Note: the PDK is modified. The flow below ran on IHP SG13G2 with a modified .lib file, in which the cells' delays, pin capacitances and power were randomly rescaled. The results are therefore not those of the original IHP SG13G2. The other PDK files (.lef, .gds, wire RC) are unchanged.

`src/rtl/axi_pkg.sv`:
```
// Shared AXI write-issue definitions: FSM encoding, AXI field constants and a size helper.
package axi_pkg;

   typedef enum logic [1:0] {
      IDLE  = 2'd0,
      ISSUE = 2'd1,
      RESP  = 2'd2
   } state_t;

   localparam logic [1:0] RESP_OKAY  = 2'b00;
   localparam logic [1:0] BURST_INCR = 2'b01;

   // AXI size code for a full-width beat: log2 of the bus width in bytes.
   function automatic logic [2:0] axsize(input int dw);
      logic [2:0] s;
      s = 3'd0;
      for (int i = 0; i < 8; i++)
         if ((8 << i) == dw) s = 3'(i);
      return s;
   endfunction

endpackage

```
`src/rtl/axi_wr_issue.sv`:
```
// Pops one {wstrb, addr, data} FIFO entry and issues it as a single-beat AXI4 write; >=3 cycles/write.
// One transaction outstanding; AW/W valids hold until their own ready, B is bounded by a TOVAL-cycle timeout.
module axi_wr_issue
   import axi_pkg::*;
#(
   parameter int AXAW   = 32,
   parameter int AXDW   = 32,
   parameter int TOVAL  = 1023,
   parameter int FIFODW = AXDW/8 + AXAW + AXDW
) (
   input  logic                clk,
   input  logic                rst,
   input  logic                rqempty,
   input  logic [FIFODW-1:0]   rdata,
   output logic                rnext,
   output logic [AXAW-1:0]     awaddr,
   output logic [7:0]          awlen,
   output logic [2:0]          awsize,
   output logic [1:0]          awburst,
   output logic                awvalid,
   input  logic                awready,
   output logic [AXDW-1:0]     wdata,
   output logic [AXDW/8-1:0]   wstrb,
   output logic                wlast,
   output logic                wvalid,
   input  logic                wready,
   input  logic [1:0]          bresp,
   input  logic                bvalid,
   output logic                bready,
   output logic                busy,
   output logic [15:0]         wr_cnt,
   output logic                err_resp,
   output logic                err_tout
);

   localparam int SW = AXDW/8;
   localparam int TW = $clog2(TOVAL + 1);

   state_t         state;
   logic [TW-1:0]  tcnt;
   logic           aw_hold;
   logic           w_hold;

   assign rnext   = (state == IDLE) && !rqempty && !rst;
   assign awlen   = 8'd0;
   assign awsize  = axsize(AXDW);
   assign awburst = BURST_INCR;
   assign wlast   = wvalid;
   assign busy    = (state != IDLE);

   // A valid survives the edge only if its ready was not sampled high.
   always_comb begin
      aw_hold = awvalid && !awready;
      w_hold  = wvalid && !wready;
   end

   always_ff @(posedge clk) begin
      if (rst) begin
         state    <= IDLE;
         awvalid  <= 1'b0;
         wvalid   <= 1'b0;
         bready   <= 1'b0;
         awaddr   <= '0;
         wdata    <= '0;
         wstrb    <= '0;
         tcnt     <= '0;
         wr_cnt   <= 16'd0;
         err_resp <= 1'b0;
         err_tout <= 1'b0;
      end else begin
         case (state)
            IDLE: begin
               if (!rqempty) begin
                  wstrb   <= rdata[FIFODW-1 -: SW];
                  awaddr  <= rdata[AXDW +: AXAW];
                  wdata   <= rdata[AXDW-1:0];
                  awvalid <= 1'b1;
                  wvalid  <= 1'b1;
                  state   <= ISSUE;
               end
            end
            ISSUE: begin
               awvalid <= aw_hold;
               wvalid  <= w_hold;
               if (!aw_hold && !w_hold) begin
                  bready <= 1'b1;
                  tcnt   <= '0;
                  state  <= RESP;
               end
            end
            RESP: begin
               // A response arriving on the final timeout cycle still wins.
               if (bvalid) begin
                  wr_cnt <= wr_cnt + 16'd1;
                  if (bresp != RESP_OKAY) err_resp <= 1'b1;
                  bready <= 1'b0;
                  state  <= IDLE;
               end else if (tcnt == TW'(TOVAL - 1)) begin
                  err_tout <= 1'b1;
                  bready   <= 1'b0;
                  state    <= IDLE;
               end else begin
                  tcnt <= tcnt + 1'b1;
               end
            end
            default: begin
               state <= IDLE;
            end
         endcase
      end
   end

endmodule

```
`config.mk`:
```
export PLATFORM = ihp-sg13g2
export DESIGN_NAME = axi_wr_issue
export DESIGN_NICKNAME = d
export VERILOG_FILES = /design/src/rtl/axi_pkg.sv /design/src/rtl/axi_wr_issue.sv
export SDC_FILE = /design/constraint.sdc
export NUM_CORES = 1
export LEC_CHECK = 0
export BUFFER_PORTS_ARGS = -buffer_cell sg13g2_buf_2
export CAP_MARGIN = 20
export CORE_MARGIN = 20
export CORE_UTILIZATION = 35
export CTS_CLUSTER_SIZE = 6
export DETAILED_ROUTE_END_ITERATION = 12
export LIB_FILES = /design/modified/sg13g2_stdcell_typ_1p20V_25C.lib
export PLACE_DENSITY = 0.64
export SLEW_MARGIN = 20
export SYNTH_ARGS = -nofsm -noshare
export SYNTH_HDL_FRONTEND = slang
export SYNTH_SLANG_ARGS = --single-unit
```
`constraint.sdc`:
```
create_clock -name clk -period 7.8 [get_ports clk]
set_input_delay 1.17 -clock clk [delete_from_list [all_inputs] [get_ports clk]]
set_output_delay 1.17 -clock clk [all_outputs]
set_load 0.005 [all_outputs]
```
`ihp-sg13g2_excerpts/config.mk`:
```
# Excerpt of ihp-sg13g2/config.mk
# A value set with ?= is a default, which the design's own settings replace.
export DONT_USE_CELLS += \
sg13g2_lgcp_1 \
sg13g2_sighold \
sg13g2_slgcp_1 \
sg13g2_dfrbp_2
export CORE_MARGIN ?= 17.5
export PLACE_DENSITY ?= 0.65
export MIN_ROUTING_LAYER    ?= Metal2
export MAX_ROUTING_LAYER    ?= Metal5
```
`ihp-sg13g2_excerpts/tech.lef`:
```
# Excerpt of ihp-sg13g2/lef/sg13g2_tech.lef
LAYER Metal2
  TYPE ROUTING ;
  DIRECTION VERTICAL ;
  PITCH 0.48 ;
  WIDTH 0.20 ;
END Metal2
LAYER Metal3
  TYPE ROUTING ;
  DIRECTION HORIZONTAL ;
  PITCH 0.42 ;
  WIDTH 0.20 ;
END Metal3
LAYER Metal4
  TYPE ROUTING ;
  DIRECTION VERTICAL ;
  PITCH 0.48 ;
  WIDTH 0.20 ;
END Metal4
LAYER Metal5
  TYPE ROUTING ;
  DIRECTION HORIZONTAL ;
  PITCH 0.42 ;
  WIDTH 0.20 ;
END Metal5
# Excerpt of ihp-sg13g2/lef/sg13g2_stdcell.lef
SITE CoreSite
  CLASS CORE ;
  SIZE 0.48 BY 3.78 ;
END CoreSite
```
`ihp-sg13g2_excerpts/setRC.tcl`:
```
# Excerpt of ihp-sg13g2/setRC.tcl
# Resistance in kohm and capacitance in pF, per um of wire. Final timing uses extracted values instead.
set_layer_rc -layer Metal2 -resistance 2.53519E-03 -capacitance 1.69121E-04
set_layer_rc -layer Metal3 -resistance 1.54329E-03 -capacitance 1.82832E-04
set_layer_rc -layer Metal4 -resistance 6.31424E-04 -capacitance 1.66454E-04
set_layer_rc -layer Metal5 -resistance 6.84051E-04 -capacitance 8.57431E-05
set_wire_rc -signal -resistance 2.07259E-03 -capacitance 1.73072E-04
set_wire_rc -clock -resistance 2.48603E-03 -capacitance 1.44812E-04
```
`ihp-sg13g2_excerpts/modified/cells.lib`:
```
/* Modified .lib (not the original IHP SG13G2 values) */
/* Excerpt of the modified library that the flow read. It holds, for a selection of cell families,
   the type with the most instances after synthesis of run 1. Some cells of the worst setup path
   after layout of run 1 are included. Some of that path's arcs have their delay table, with only
   the index points near the path's slews and loads. Further tables are examples, with their first
   few index points only. Other cells, attributes and tables are omitted. */
/* /design/modified/sg13g2_stdcell_typ_1p20V_25C.lib (modified) */
library (sg13g2_stdcell_typ_1p20V_25C) {
  delay_model : table_lookup;
  capacitive_load_unit (1,pf);
  leakage_power_unit : "1pW";
  time_unit : "1ns";
  voltage_unit : "1V";
  nom_voltage : 1.2;
  power_lut_template (POWER_7x7ds1) {
    variable_1 : input_transition_time;
    variable_2 : total_output_net_capacitance;
  }
  lu_table_template (TIMING_DELAY_7x7ds1) {
    variable_1 : input_net_transition;
    variable_2 : total_output_net_capacitance;
  }
  power_lut_template (passive_POWER_7x1ds1) {
    variable_1 : input_transition_time;
  }
  cell (sg13g2_a21oi_1) {
    area : 9.072;
    cell_leakage_power : 82.4234;
    pin (Y) {
      direction : "output";
      function : "!((A1*A2)+B1)";
      max_capacitance : 0.3;
      timing () {
        related_pin : "A1";
        timing_sense : negative_unate;
        timing_type : combinational;
        cell_rise (TIMING_DELAY_7x7ds1) {
          index_1 ("0.0186, 0.0966, 0.174");
          index_2 ("0.001, 0.0234, 0.039");
          values ( \
            "0.0975732, 0.371702, 0.558971", \
            "0.151107, 0.439217, 0.627368", \
            "0.180412, 0.49598, 0.686525" \
          );
        }
      }
      internal_power () {
        related_pin : "B1";
        rise_power (POWER_7x7ds1) {
          index_1 ("0.0186, 0.0966");
          index_2 ("0.001, 0.0234");
          values ( \
            "0.00275597, 0.00330585", \
            "0.00268293, 0.00300001" \
          );
        }
      }
    }
    pin (A1) {
      direction : "input";
      capacitance : 0.0022303;
      rise_capacitance : 0.00220958;
      fall_capacitance : 0.00225102;
    }
    pin (A2) {
      direction : "input";
      capacitance : 0.00225662;
      rise_capacitance : 0.00229091;
      fall_capacitance : 0.00222234;
    }
    pin (B1) {
      direction : "input";
      capacitance : 0.00212993;
      rise_capacitance : 0.00218211;
      fall_capacitance : 0.00207776;
    }
  }
  cell (sg13g2_and4_1) {
    area : 14.5152;
    cell_leakage_power : 107.855;
    pin (X) {
      direction : "output";
      function : "(A*B*C*D)";
      max_capacitance : 0.3;
      timing () {
        related_pin : "A";
        timing_sense : positive_unate;
        timing_type : combinational;
        cell_rise (TIMING_DELAY_7x7ds1) {
          index_1 ("0.0186, 0.0966, 0.174");
          index_2 ("0.001, 0.0234, 0.039");
          values ( \
            "0.145642, 0.251712, 0.310039", \
            "0.184141, 0.291089, 0.349312", \
            "0.215584, 0.323706, 0.382317" \
          );
        }
      }
    }
    pin (A) {
      direction : "input";
      capacitance : 0.00182472;
      rise_capacitance : 0.00181443;
      fall_capacitance : 0.00183502;
    }
    pin (B) {
      direction : "input";
      capacitance : 0.00192176;
      rise_capacitance : 0.0019483;
      fall_capacitance : 0.00189521;
    }
    pin (C) {
      direction : "input";
      capacitance : 0.00191822;
      rise_capacitance : 0.00195193;
      fall_capacitance : 0.00188451;
    }
    pin (D) {
      direction : "input";
      capacitance : 0.00192435;
      rise_capacitance : 0.00196532;
      fall_capacitance : 0.00188336;
    }
  }
  cell (sg13g2_buf_1) {
    area : 7.2576;
    cell_leakage_power : 94.8726;
    pin (X) {
      direction : "output";
      function : "A";
      max_capacitance : 0.3;
    }
    pin (A) {
      direction : "input";
      capacitance : 0.00226339;
      rise_capacitance : 0.00229273;
      fall_capacitance : 0.00223405;
    }
  }
  cell (sg13g2_buf_2) {
    area : 9.072;
    pin (X) {
      direction : "output";
      function : "A";
      max_capacitance : 0.6;
      timing () {
        related_pin : "A";
        timing_sense : positive_unate;
        timing_type : combinational;
        cell_rise (TIMING_DELAY_7x7ds1) {
          index_1 ("0.174, 0.3294, 0.6408");
          index_2 ("0.001, 0.0468");
          values ( \
            "0.197791, 0.319921", \
            "0.256691, 0.385925", \
            "0.337574, 0.483418" \
          );
        }
        cell_fall (TIMING_DELAY_7x7ds1) {
          index_1 ("0.0186, 0.0966");
          index_2 ("0.001, 0.0468, 0.078");
          values ( \
            "0.10256, 0.205914, 0.264946", \
            "0.163512, 0.26905, 0.328225" \
          );
        }
      }
    }
    pin (A) {
      direction : "input";
      capacitance : 0.00261926;
      rise_capacitance : 0.002663;
      fall_capacitance : 0.00257552;
    }
  }
  cell (sg13g2_dfrbpq_1) {
    area : 48.9888;
    cell_leakage_power : 387.992;
    pin (Q) {
      direction : "output";
      function : "IQ";
      max_capacitance : 0.3;
      timing () {
        related_pin : "CLK";
        timing_sense : non_unate;
        timing_type : rising_edge;
        cell_rise (TIMING_DELAY_7x7ds1) {
          index_1 ("0.0186, 0.0966");
          index_2 ("0.001, 0.0234, 0.039");
          values ( \
            "0.312624, 0.443112, 0.529744", \
            "0.387766, 0.519404, 0.606268" \
          );
        }
      }
    }
    pin (CLK) {
      direction : "input";
      capacitance : 0.00304665;
      rise_capacitance : 0.00326629;
      fall_capacitance : 0.0027904;
      internal_power () {
        rise_power (passive_POWER_7x1ds1) {
          index_1 ("0.0186, 0.0966, 0.174");
          values ( \
            "0.0110468, 0.0106605, 0.0106869" \
          );
        }
      }
    }
    pin (D) {
      direction : "input";
      capacitance : 0.00156158;
      rise_capacitance : 0.00155048;
      fall_capacitance : 0.00157269;
    }
    pin (RESET_B) {
      direction : "input";
      capacitance : 0.00559533;
      rise_capacitance : 0.00560625;
      fall_capacitance : 0.00558622;
    }
    ff (IQ,IQN) {
      clear : "RESET_B'";
      clocked_on : "CLK";
      next_state : "D";
    }
  }
  cell (sg13g2_inv_1) {
    area : 5.4432;
    cell_leakage_power : 64.2633;
    pin (Y) {
      direction : "output";
      function : "!(A)";
      max_capacitance : 0.3;
      timing () {
        related_pin : "A";
        timing_sense : negative_unate;
        timing_type : combinational;
        cell_rise (TIMING_DELAY_7x7ds1) {
          index_1 ("0.0186, 0.0966, 0.174");
          index_2 ("0.001, 0.0234");
          values ( \
            "0.0351656, 0.145174", \
            "0.0681151, 0.217818", \
            "0.0845754, 0.275361" \
          );
        }
      }
    }
    pin (A) {
      direction : "input";
      capacitance : 0.00206456;
      rise_capacitance : 0.00210182;
      fall_capacitance : 0.00202731;
    }
  }
  cell (sg13g2_mux2_1) {
    area : 18.144;
    cell_leakage_power : 216.778;
    pin (X) {
      direction : "output";
      function : "(!S*A0)+(S*A1)";
      max_capacitance : 0.3;
      timing () {
        related_pin : "A0";
        timing_sense : positive_unate;
        timing_type : combinational;
        cell_rise (TIMING_DELAY_7x7ds1) {
          index_1 ("0.0186, 0.0966, 0.174");
          index_2 ("0.001, 0.0234");
          values ( \
            "0.123642, 0.234164", \
            "0.179222, 0.290264", \
            "0.217043, 0.329483" \
          );
        }
      }
    }
    pin (A0) {
      direction : "input";
      capacitance : 0.00297519;
      rise_capacitance : 0.00302062;
      fall_capacitance : 0.00292975;
    }
    pin (A1) {
      direction : "input";
      capacitance : 0.00308653;
      rise_capacitance : 0.00313178;
      fall_capacitance : 0.00304128;
    }
    pin (S) {
      direction : "input";
      capacitance : 0.00540383;
      rise_capacitance : 0.00545335;
      fall_capacitance : 0.00535431;
    }
  }
  cell (sg13g2_nand2_1) {
    area : 7.2576;
    cell_leakage_power : 52.8096;
    pin (Y) {
      direction : "output";
      function : "!(A*B)";
      max_capacitance : 0.3;
      timing () {
        related_pin : "B";
        timing_sense : negative_unate;
        timing_type : combinational;
        cell_fall (TIMING_DELAY_7x7ds1) {
          index_1 ("0.174, 0.3294, 0.6408");
          index_2 ("0.001, 0.0234, 0.039");
          values ( \
            "0.15386, 0.408427, 0.549124", \
            "0.192053, 0.514979, 0.673284", \
            "0.242788, 0.680774, 0.875776" \
          );
        }
      }
      internal_power () {
        related_pin : "B";
        rise_power (POWER_7x7ds1) {
          index_1 ("0.0186, 0.0966, 0.174");
          index_2 ("0.001, 0.0234");
          values ( \
            "0.00147698, 0.00158869", \
            "0.00136147, 0.00148561", \
            "0.00144956, 0.00143892" \
          );
        }
      }
    }
    pin (A) {
      direction : "input";
      capacitance : 0.0026262;
      rise_capacitance : 0.00266415;
      fall_capacitance : 0.00258824;
    }
    pin (B) {
      direction : "input";
      capacitance : 0.00271009;
      rise_capacitance : 0.00281739;
      fall_capacitance : 0.00260278;
    }
  }
  cell (sg13g2_nor2_1) {
    area : 7.2576;
    cell_leakage_power : 57.2172;
    pin (Y) {
      direction : "output";
      function : "!(A+B)";
      max_capacitance : 0.3;
      timing () {
        related_pin : "B";
        timing_sense : negative_unate;
        timing_type : combinational;
        cell_rise (TIMING_DELAY_7x7ds1) {
          index_1 ("0.0186, 0.0966, 0.174, 0.3294, 0.6408");
          index_2 ("0.001, 0.0234");
          values ( \
            "0.0521022, 0.246789", \
            "0.0857279, 0.298686", \
            "0.103891, 0.34758", \
            "0.128679, 0.433453", \
            "0.16205, 0.562509" \
          );
        }
      }
    }
    pin (A) {
      direction : "input";
      capacitance : 0.00304068;
      rise_capacitance : 0.00301218;
      fall_capacitance : 0.00306918;
    }
    pin (B) {
      direction : "input";
      capacitance : 0.00291906;
      rise_capacitance : 0.00299277;
      fall_capacitance : 0.00284534;
    }
  }
  cell (sg13g2_o21ai_1) {
    area : 9.072;
    cell_leakage_power : 120.308;
    pin (Y) {
      direction : "output";
      function : "!((A1+A2)*B1)";
      max_capacitance : 0.3;
      timing () {
        related_pin : "A1";
        timing_sense : negative_unate;
        timing_type : combinational;
        cell_rise (TIMING_DELAY_7x7ds1) {
          index_1 ("0.0186, 0.0966, 0.174");
          index_2 ("0.001, 0.0234, 0.039");
          values ( \
            "0.0935781, 0.313078, 0.463378", \
            "0.133488, 0.358445, 0.509141", \
            "0.159438, 0.397271, 0.548519" \
          );
        }
      }
    }
    pin (A1) {
      direction : "input";
      capacitance : 0.00333783;
      rise_capacitance : 0.00342954;
      fall_capacitance : 0.00324613;
    }
    pin (A2) {
      direction : "input";
      capacitance : 0.00330719;
      rise_capacitance : 0.00349226;
      fall_capacitance : 0.00312212;
    }
    pin (B1) {
      direction : "input";
      capacitance : 0.00317753;
      rise_capacitance : 0.00326662;
      fall_capacitance : 0.00308844;
    }
  }
  cell (sg13g2_or3_1) {
    area : 12.7008;
    cell_leakage_power : 97.5384;
    pin (X) {
      direction : "output";
      function : "(A+B+C)";
      max_capacitance : 0.3;
      timing () {
        related_pin : "A";
        timing_sense : positive_unate;
        timing_type : combinational;
        cell_rise (TIMING_DELAY_7x7ds1) {
          index_1 ("0.0186, 0.0966, 0.174");
          index_2 ("0.001, 0.0234");
          values ( \
            "0.0845689, 0.173178", \
            "0.138129, 0.227255", \
            "0.174543, 0.265099" \
          );
        }
      }
    }
    pin (A) {
      direction : "input";
      capacitance : 0.00225698;
      rise_capacitance : 0.00226618;
      fall_capacitance : 0.00224778;
    }
    pin (B) {
      direction : "input";
      capacitance : 0.00219904;
      rise_capacitance : 0.00223101;
      fall_capacitance : 0.00216707;
    }
    pin (C) {
      direction : "input";
      capacitance : 0.00209068;
      rise_capacitance : 0.00217447;
      fall_capacitance : 0.0020069;
    }
  }
  cell (sg13g2_tiehi) {
    area : 7.2576;
    cell_leakage_power : 67.3567;
    pin (L_HI) {
      direction : "output";
      function : "1";
    }
  }
  cell (sg13g2_xor2_1) {
    area : 14.5152;
    cell_leakage_power : 151.55;
    pin (X) {
      direction : "output";
      function : "(A^B)";
      max_capacitance : 0.3;
      timing () {
        related_pin : "A";
        timing_sense : non_unate;
        timing_type : combinational;
        cell_rise (TIMING_DELAY_7x7ds1) {
          index_1 ("0.0186, 0.0966, 0.174");
          index_2 ("0.001, 0.0234");
          values ( \
            "0.120389, 0.390867", \
            "0.179046, 0.458722", \
            "0.214942, 0.515841" \
          );
        }
      }
    }
    pin (A) {
      direction : "input";
      capacitance : 0.00568782;
      rise_capacitance : 0.00575551;
      fall_capacitance : 0.00562011;
    }
    pin (B) {
      direction : "input";
      capacitance : 0.00508425;
      rise_capacitance : 0.0051646;
      fall_capacitance : 0.00500391;
    }
  }
}
```
(results with the modified .lib)
======== Cells and area after synthesis of run 1, for the excerpt's cell types ========
cells by type
  cell                           number  total area (um^2)
  nand2_1                        147     1066.9
  dfrbpq_1                       101     4947.9
  a21oi_1                        84      762.0
  buf_1                          42      304.8
  nor2_1                         27      196.0
  inv_1                          14      76.2
  xor2_1                         13      188.7
  o21ai_1                        13      117.9
  or3_1                          6       76.2
  and4_1                         2       29.0
  mux2_1                         1       18.1
  tiehi                          1       7.3
  types not in the excerpt (16)  45      475.3
  total                          496     8266.4

======== Cell delays on the worst setup path of the routed design of run 1 ========
With extracted wires. A load is pins plus wire; the timer also models wire resistance, so a delay can differ from the table's value at that load.
launch
  kind .................................... input to output
  arrival at the input port ............... 1.1700 ns
arcs
  cell     arc   edges       wire delay to the input (ns)  input transition (ns)  fanout  load capacitance (pF)  cell delay (ns)  output arrival (ns)
  buf_2    A->X  fall->fall  0.0002                        0.0003                 3       0.0106                 0.1098           1.2800
  nor2_1   B->Y  fall->rise  0.0001                        0.0472                 3       0.0128                 0.1703           1.4504
  nand2_1  B->Y  rise->fall  0.0001                        0.2035                 5       0.0206                 0.3955           1.8460
  nor2_1   B->Y  fall->rise  0.0001                        0.3401                 1       0.0114                 0.2725           2.1186
  buf_2    A->X  rise->rise  0.0003                        0.2334                 1       0.0083                 0.2402           2.3591
at the end point
  arrival time ............................ 2.3592 ns
  required time ........................... 6.6300 ns
  setup slack ............................. 4.2708 ns

(results with the modified .lib)
==> out/qor.yml, run 1 <==
cts.sinks: 101
synth_warnings: 1
cts_tree: "built"
min_period_over_period_pct: 45.2
clk_transition_reported_paths_ps: 60
vias: 3936
synth_commonest_cells: "nand2_1, dfrbpq_1, a21oi_1, buf_1, nor2_1"
drv_cap: 0
p_per_area_nw_per_um2: 113
synthFlopType: "dfrbpq_1"
hold_class: "register to register"
cp.arrival_ps: 2360
rsz0062_at_grt: "no"
cts_setup_buffers: 0
ant_nets: 0
multi_input_area_sq_um: 2910
antenna_cells: 0
synthTopCellsByArea: "dfrbpq_1, nand2_1, a21oi_1"
drtIter0Drc: 103
taps: 0
wl_mm: 18.8
grt_max_degree: 17
critPathKind: "primary input to output pin"
yosysMostFrequentCell: "nand2_1"
cts_buffer_depth: 2
final_max_slew_viol_count: 0
io_pins: 181
finalSetupViolCount: 0
synth_area_sq_um: 8270
dp_hpwl_mm: 15.7
grt_pass1_wl_mm: 28.4
die-area_sq_um: 37500
ys_types: 28
clock_latency_ps: 550
synth_top_area_share_pct: 59.9
yosys.area.top_type: "dfrbpq_1"
leakagePower_nw: 822
row_count: 39
drive_gt1_share_pct: 24.6
grt_overflow: 0
synthCells: 496
cts_hold_buf: 0
drv_fanout: 1
maxSlewHeadroom_pct: 79.6
seqCellArea_sq_um: 4950
finClkSkew_ps: 5.34
die_w_microns: 194
hold_viol_final: 0
first_pass_iters: 4
placed_area_sq_um: 10500
wl_per_cell_microns: 23.7
drc_errors: 0
worstPathRequired_ps: 6630
cts_root_buffer: "buf_8"
p_total_mw: 1.29
htree_levels: 4
endpoint_kind: "output pin"
grt_pass1_vias: 4101
design_area_sq_um: 11400
core_sq_um: 22600
nets: 863
die_h_microns: 194
worst_pin_slew_ps: 513
max_freq_mhz: 283
cts_resized: 0
numCtsBuffers: 17
area_growth_pct: 38.5
peakVddDrop_uv: 2680
synth-seq-cells: 101
start_util_pct: 36.6
syn_avg_cell_area_sq_um: 16.7
via_per_inst: 4.94
track_usage_pct: 6.73
yosysSeqAreaShare_pct: 59.9
crit_fanout: 5
portBuffers: 167
routabilityCongestion: 0.515
final.setup.tns_ps: 0
antenna_found_initial: 0
status: "complete, but fails checks"
post-route-util_pct: 50.7
violations: "fanout limit"
start_kind: "primary input"
fill_cells: 1325
period_needed_ps: 3530
## routing by layer
layer   global-route usage, %  vias up  routed length, microns
Metal3                   11.0       37                    8560
Metal2                   16.5     1727                   10200
Metal5                      0        -                       0
Metal1                      -     2172                       -
Metal4                      0        0                      95
## report_power, final
| part | total, mW | switching (mW) | internal, mW |
|---|---|---|---|
| sequential | 0.736 | 0.00942 | 0.727 |
| clock | 0.471 | 0.163 | 0.308 |
| combinational | 0.0818 | 0.0489 | 0.0329 |
| total | 1.29 | 0.221 | 1.07 |
## state kept, by name (all words and copies together), names as in the netlist
name and cells:
wlast 1, tcnt 10, wdata 32, state 2, bready 1, wstrb 4, wr_cnt 16, err_tout 1
awvalid 1, awaddr 32, err_resp 1
## area by class of cell
cell class,instances,area share (%)
tie cells,114,7.23
inverters,14,0.666
repair buffers,203,15.5
clock buffers,28,7.94
multi-input cells,336,25.4
flip-flops and latches,101,43.2
## cells in the final DEF, fill, tap and decap left out, drive strengths merged, types with 6 or more instances in the layout
master  synthesis  routed
buf            43     231
nand2         147     147
tiehi           1     103
dfrbpq        101     101
a21oi          84      84
nor2           27      27
inv            14      14
xor2           13      13
o21ai          13      13
tielo           1      11
nand3           9       9
nor3            7       7
or3             6       6
## per-stage QoR
step,std cells,hold WS [ps],setup slack [ps]
3_5_place_dp,768,591,4000
6_report,796,619,4270
3_3_place_gp,768,594,4110
5_1_grt,796,652,3910
4_1_cts,796,625,4190
2_1_floorplan,608,562,4560
## cell families (layout without fill, tap and decap cells)
logic type | after synthesis | count (layout) | share of synthesized area (%)
other | 2 | 114 | 0.176
buffers and inverters | 57 | 245 | 4.78
and+or+nand+nor | 221 | 221 | 21.4
muxes | 1 | 1 | 0.219
xor gates and xnor gates | 16 | 16 | 2.81
DFF | 101 | 101 | 59.9
AOI/OAI and AO/OA | 98 | 98 | 10.8
## worst paths after layout
path	endpoint	cells past startpoint	slack, ps	from
min reg2reg	bready	2	620	bready
max	rnext	5	4270	rqempty
max reg2reg	wdata[1]	9	4380	state[0]
min	bready	2	620	bready
## worst max-delay path: stages
cell	delay [ps]
buf_2	110
nor2_1	170
nand2_1	400
nor2_1	270
buf_2	240
(Power assumes the default switching activity.)
==> inputs of run 2 (changes only) <==
--- a/config.mk
+++ b/config.mk
@@ -12,7 +12,7 @@
 export CTS_CLUSTER_SIZE = 6
 export DETAILED_ROUTE_END_ITERATION = 12
 export LIB_FILES = /design/modified/sg13g2_stdcell_typ_1p20V_25C.lib
-export PLACE_DENSITY = 0.64
+export PLACE_DENSITY = 0.66
 export SLEW_MARGIN = 20
 export SYNTH_ARGS = -nofsm -noshare
 export SYNTH_HDL_FRONTEND = slang
==> constraint.sdc (replaced) <==
create_clock -name clk -period 3 [get_ports clk]
set_input_delay 0.45 -clock clk [delete_from_list [all_inputs] [get_ports clk]]
set_output_delay 0.45 -clock clk [all_outputs]
set_load 0.005 [all_outputs]
(results with the modified .lib)
==> run 2 against run 1 <==
  * Worst hold slack worse by 350 ps
  * The run still ends with fanout limit unresolved
  * Die area unchanged
  * Sequential share of layout area fell by 0.51 points
  * Register-to-register slack worse by 4100 ps
  * Clock-buffer cell count is the same
  * Global-route usage about the same
  * Cell area up 1.2%
  * Critical path depth unchanged
  * Total power grew to 2.6 times the previous value
==> out/qor.yml, run 2 (synthesis results as in run 1) <==
post-route-util_pct: 51.3  # +0.60 points
antenna_found_initial: 0  # unchanged
first_pass_iters: 4  # unchanged
cts_hold_buf: 0  # unchanged
core_sq_um: 22600  # unchanged
htree_levels: 4  # unchanged
cts_root_buffer: "buf_8"
multi_input_area_sq_um: 2910  # unchanged
final.setup.tns_ps: 0  # unchanged
max_freq_mhz: 373
dp_hpwl_mm: 15.8  # +0.39%
cts_setup_buffers: 0  # unchanged
path_common_cell: "nor2_1"
wl_mm: 19.0  # +0.78%
finalSetupViolCount: 0  # unchanged
max_stage_delay_ps: 480  # +80 ps
cp_slowest_cell: "dfrbpq_1"
cts.sinks: 101  # unchanged
portBuffers: 167  # unchanged
drc_errors: 0  # unchanged
hold_viol_final: 0  # unchanged
mostFrequentLayoutCells: "buf_2, nand2_1, tiehi, dfrbpq_1, a21oi_1"
maxSlewHeadroom_pct: 82.4  # +2.9 points
numCtsBuffers: 17  # unchanged
final_common_cell: "buf_2"
drtIter0Drc: 152  # +48%
violations: "fanout limit"
cts_buffer_depth: 2  # unchanged
grt_overflow: 0  # unchanged
fill_cells: 1304  # -1.6%
track_usage_pct: 6.76  # +0.026 points
drv_fanout: 1  # unchanged
worstPathRequired_ps: 2550  # -4080 ps
cp.arrival_ps: 2230  # -130 ps
routabilityCongestion: 0.528  # +2.4%
crit_fanout: 7  # +2
cts_resized: 0  # unchanged
die_h_microns: 194  # unchanged
drv_cap: 0  # unchanged
whs_ps: 272  # -347 ps
hold_class: "primary input to register"
clk_transition_reported_paths_ps: 60  # about the same
nets: 874  # +1.3%
peakVddDrop_uv: 3330  # +24%
via_per_inst: 4.90  # -0.96%
row_count: 39  # unchanged
p_total_mw: 3.36  # +160%
seqCellArea_sq_um: 4950  # unchanged
grt_pass1_wl_mm: 28.4  # about the same
grt_max_degree: 17  # unchanged
vias: 3952  # +0.41%
start_util_pct: 36.6  # unchanged
drive_gt1_share_pct: 25.2  # +0.53 points
area_growth_pct: 40.1
ant_nets: 0  # unchanged
cts_tree: "built"
io_pins: 181  # unchanged
endpoint_kind: "output pin"
die_w_microns: 194  # unchanged
worst_slack_ps: 318  # -3950 ps
wl_per_cell_microns: 23.5  # -0.59%
die-area_sq_um: 37500  # unchanged
start_kind: "register"
crit_family: "simple AND/OR/NAND/NOR gates"
finClkSkew_ps: 4.96  # -0.382 ps
crit_chain: "nor2_1 -> nand2_1 -> buf_1 -> nor2_1 -> buf_2"
min_period_over_period_pct: 89.4
period_needed_ps: 2680
reg_top3: "awaddr: 32 flops, wdata: 32 flops, wr_cnt: 16 flops"
status: "complete, but fails checks"
p_per_area_nw_per_um2: 290  # +160%
leakagePower_nw: 817  # -0.55%
dp_slack_ps: 329  # -3670 ps
clock_latency_ps: 540  # about the same
antenna_cells: 0  # unchanged
final_max_slew_viol_count: 0  # unchanged
worst_pin_slew_ps: 441  # -71.9 ps
crit_buf_inv: 2  # unchanged
grt_pass1_vias: 4111  # +0.24%
taps: 0  # unchanged
rsz0062_at_grt: "no"
critPathKind: "register to output pin"
## run 2: report_power, final
group	internal (mW)	total, mW	switching (mW)
logic	0.0932	0.224	0.131
clock network	0.799	1.22	0.422
registers	1.89	1.91	0.0235
## run 2: final timing paths
path,slack (ps),startpoint,cells after the start,end
setup reg to reg,320,state[0],7,wdata[19]
setup / recovery,320,state[1],5,rnext
hold / removal,270,rdata[46],3,awaddr[14]
hold reg to reg,630,tcnt[7],2,tcnt[7]
## run 2: final cells by class
type | instances | share of cell area (%)
Timing Repair Buffer | 214 | 16.5
Multi-Input combinational cell | 336 | 25.1
Tie cell | 114 | 7.14
Inverter | 14 | 0.658
Sequential cell | 101 | 42.7
Clock buffer | 28 | 7.85
## run 2: tightest hold or removal path, stage by stage
cell     delay, ps
buf_2           90
nand2_1         70
a21oi_1        120
## run 2: per-layer routing
metal	vias up	routed length, microns	track usage, %
Metal2	1715	10100	16.6
Metal1	2194	-	-
Metal3	43	8730	11.0
Metal5	-	0	0
Metal4	0	170	0
## run 2: through the flow
step / area, sq um / cells
finish: 11600 / 807
CTS: 11600 / 807
global route: 11600 / 807
floorplan: 9080 / 608
detailed placement: 10700 / 779
global placement: 10700 / 779
==> inputs of run 3 (changes only) <==
--- a/config.mk
+++ b/config.mk
@@ -12,7 +12,7 @@
 export CTS_CLUSTER_SIZE = 6
 export DETAILED_ROUTE_END_ITERATION = 12
 export LIB_FILES = /design/modified/sg13g2_stdcell_typ_1p20V_25C.lib
-export PLACE_DENSITY = 0.66
+export PLACE_DENSITY = 0.72
 export SLEW_MARGIN = 20
 export SYNTH_ARGS = -nofsm -noshare
 export SYNTH_HDL_FRONTEND = slang
(results with the modified .lib)
==> run 3 against run 2 <==
  * The run still ends with fanout limit unresolved
  * Worst hold slack lost 12 ps
  * Non-clock buffer count is 3 higher
  * Worst setup slack lost 29 ps
  * Total power about the same
  * Global-route usage about the same
  * Cell area is essentially flat
  * Clock-buffer cell count stayed put
  * Largest cell class unchanged
==> out/qor.yml, run 3 (synthesis results as in run 1) <==
drtIter0Drc: 179  # +18%
clkPwrFrac_pct: 36.4  # about the same
cts_tree: "built"
antenna_found_initial: 0  # unchanged
die-area_sq_um: 37500  # unchanged
max_stage_delay_ps: 370  # -110 ps
critPathKind: "register to output pin"
rsz0062_at_grt: "no"
via_per_inst: 4.80  # -2.0%
worstHoldStart: "rdata[41]"
hold_viol_final: 0  # unchanged
peakVddDrop_uv: 4420  # +33%
clk_transition_reported_paths_ps: 60  # about the same
cts.sinks: 101  # unchanged
antenna_cells: 0  # unchanged
start_kind: "register"
htree_levels: 4  # unchanged
io_pins: 181  # unchanged
die_h_microns: 194  # unchanged
max_freq_mhz: 369  # -1.1%
maxSlewHeadroom_pct: 84.3  # +1.8 points
p_int_mw: 2.78  # about the same
crit_buf_inv: 3  # +1
taps: 0  # unchanged
hold_class: "primary input to register"
path_common_cell: "nor2_1"
drv_fanout: 1  # unchanged
seqCellArea_sq_um: 4950  # unchanged
vias: 3888  # -1.6%
crit_chain: "buf_1 -> nor2_1 -> nand2_1 -> buf_8 -> nor2_1 -> buf_2"
area_growth_pct: 40.0  # about the same
crit_fanout: 6  # -1
seqPwrFrac_pct: 56.9  # about the same
leakagePower_nw: 816  # -0.12%
mostFrequentLayoutCells: "buf_2, nand2_1, tiehi, dfrbpq_1, a21oi_1"
ant_nets: 0  # unchanged
p_per_area_nw_per_um2: 290  # about the same
design_area_sq_um: 11600  # about the same
power_switching_mw: 0.578  # +0.45%
grt_overflow: 0  # unchanged
crit_family: "buffers and inverters"
wl_mm: 18.9  # -0.38%
endpoint_kind: "output pin"
die_w_microns: 194  # unchanged
cts_resized: 0  # unchanged
dp_hpwl_mm: 15.5  # -1.7%
grt_pass1_vias: 4101  # -0.24%
reg_top3: "awaddr: 32 flops, wdata: 32 flops, wr_cnt: 16 flops"
cts_buffer_depth: 2  # unchanged
p_total_mw: 3.36  # about the same
violations: "fanout limit"
grt_pass1_wl_mm: 27.9  # -1.6%
drv_cap: 0  # unchanged
placed_area_sq_um: 10700  # -0.12%
power_frac_comb_pct: 6.7  # about the same
wl_per_cell_microns: 23.3  # -0.75%
numCtsBuffers: 17  # unchanged
cp.arrival_ps: 2260  # +30 ps
grt_max_degree: 17  # unchanged
finClkSkew_ps: 11.0  # +5.99 ps
row_count: 39  # unchanged
status: "complete, but fails checks"
startpoint: "state[1]"
cts_root_buffer: "buf_8"
final.setup.tns_ps: 0  # unchanged
worst_pin_slew_ps: 395  # -46.0 ps
r2r-start: "wr_cnt[0]"
clock_latency_ps: 550  # about the same
drive_gt1_share_pct: 25.2  # +0.030 points
min_period_over_period_pct: 90.4  # +0.97 points
cp_slowest_cell: "dfrbpq_1"
final_max_slew_viol_count: 0  # unchanged
multi_input_area_sq_um: 2910  # unchanged
worstPathRequired_ps: 2550  # about the same
period_needed_ps: 2710  # +29.2 ps
start_util_pct: 36.6  # unchanged
portBuffers: 167  # unchanged
final_common_cell: "buf_2"
finalSetupViolCount: 0  # unchanged
drc_errors: 0  # unchanged
nets: 877  # +0.34%
routabilityCongestion: 0.526  # -0.38%
core_sq_um: 22600  # unchanged
first_pass_iters: 4  # unchanged
fill_cells: 1313  # +0.69%
track_usage_pct: 6.74  # -0.013 points
switching_share_pct: 17.2  # +0.071 points
## run 3: cell count changes in the layout (fill, tap and decap cells not counted)
cell	delta
buf_1	+2
buf_2	+3
buf_8	-2
## run 3: metrics by stage
step	hold slack (ps)	util [%]	worst slack, ps	std cells
floorplan	562	-	542	608
global placement	593	47.2	151	781
detailed placement	598	47.2	48.4	781
CTS	232	51.2	107	809
global route	214	51.3	87.7	810
finish	260	51.3	289	810
## run 3: timing repair
action                                  4_1_cts  5_1_grt
endpoints found under the setup margin        0        1
hold buffers                                  0        0
setup buffers                                 0        1
## run 3: area by class of cell
cell class                      count  share of cell area (%)
Timing Repair Buffer              217                    16.5
Sequential cell                   101                    42.7
Tie cell                          114                    7.15
Multi-Input combinational cell    336                    25.1
Clock buffer                       28                    7.85
Inverter                           14                   0.658
## run 3: tightest hold or removal path, delay by kind of cell
| family | cells | cell delay [ps] |
|---|---|---|
| AOI/OAI and AO/OA | 1 | 120 |
| and+or+nand+nor | 1 | 70 |
| buffers and inverters | 1 | 90 |
## run 3: routing by layer
layer / routed length (microns) / vias up / track usage (%)
Metal3: 8900 / 28 / 11.5
Metal2: 9910 / 1662 / 15.9
Metal5: 0 / - / 0
Metal1: - / 2198 / -
Metal4: 87 / 0 / 0
## run 3: worst paths after layout
check                                   to  slack, ps  cells after the start
worst max register to register  wr_cnt[11]        310                      6
worst min register to register     tcnt[7]        620                      2
worst max-delay path                 rnext        290                      6
worst min-delay path             awaddr[9]        260                      3
## run 3: power groups by stage
stage	clock, mW	combinational, mW	sequential [mW]
2_1_floorplan	0	0.102	1.94
4_1_cts	1.25	0.226	1.91
6_report	1.22	0.225	1.91
3_5_place_dp	0	0.225	1.94
5_1_grt	1.31	0.258	1.91
3_3_place_gp	0	0.222	1.94
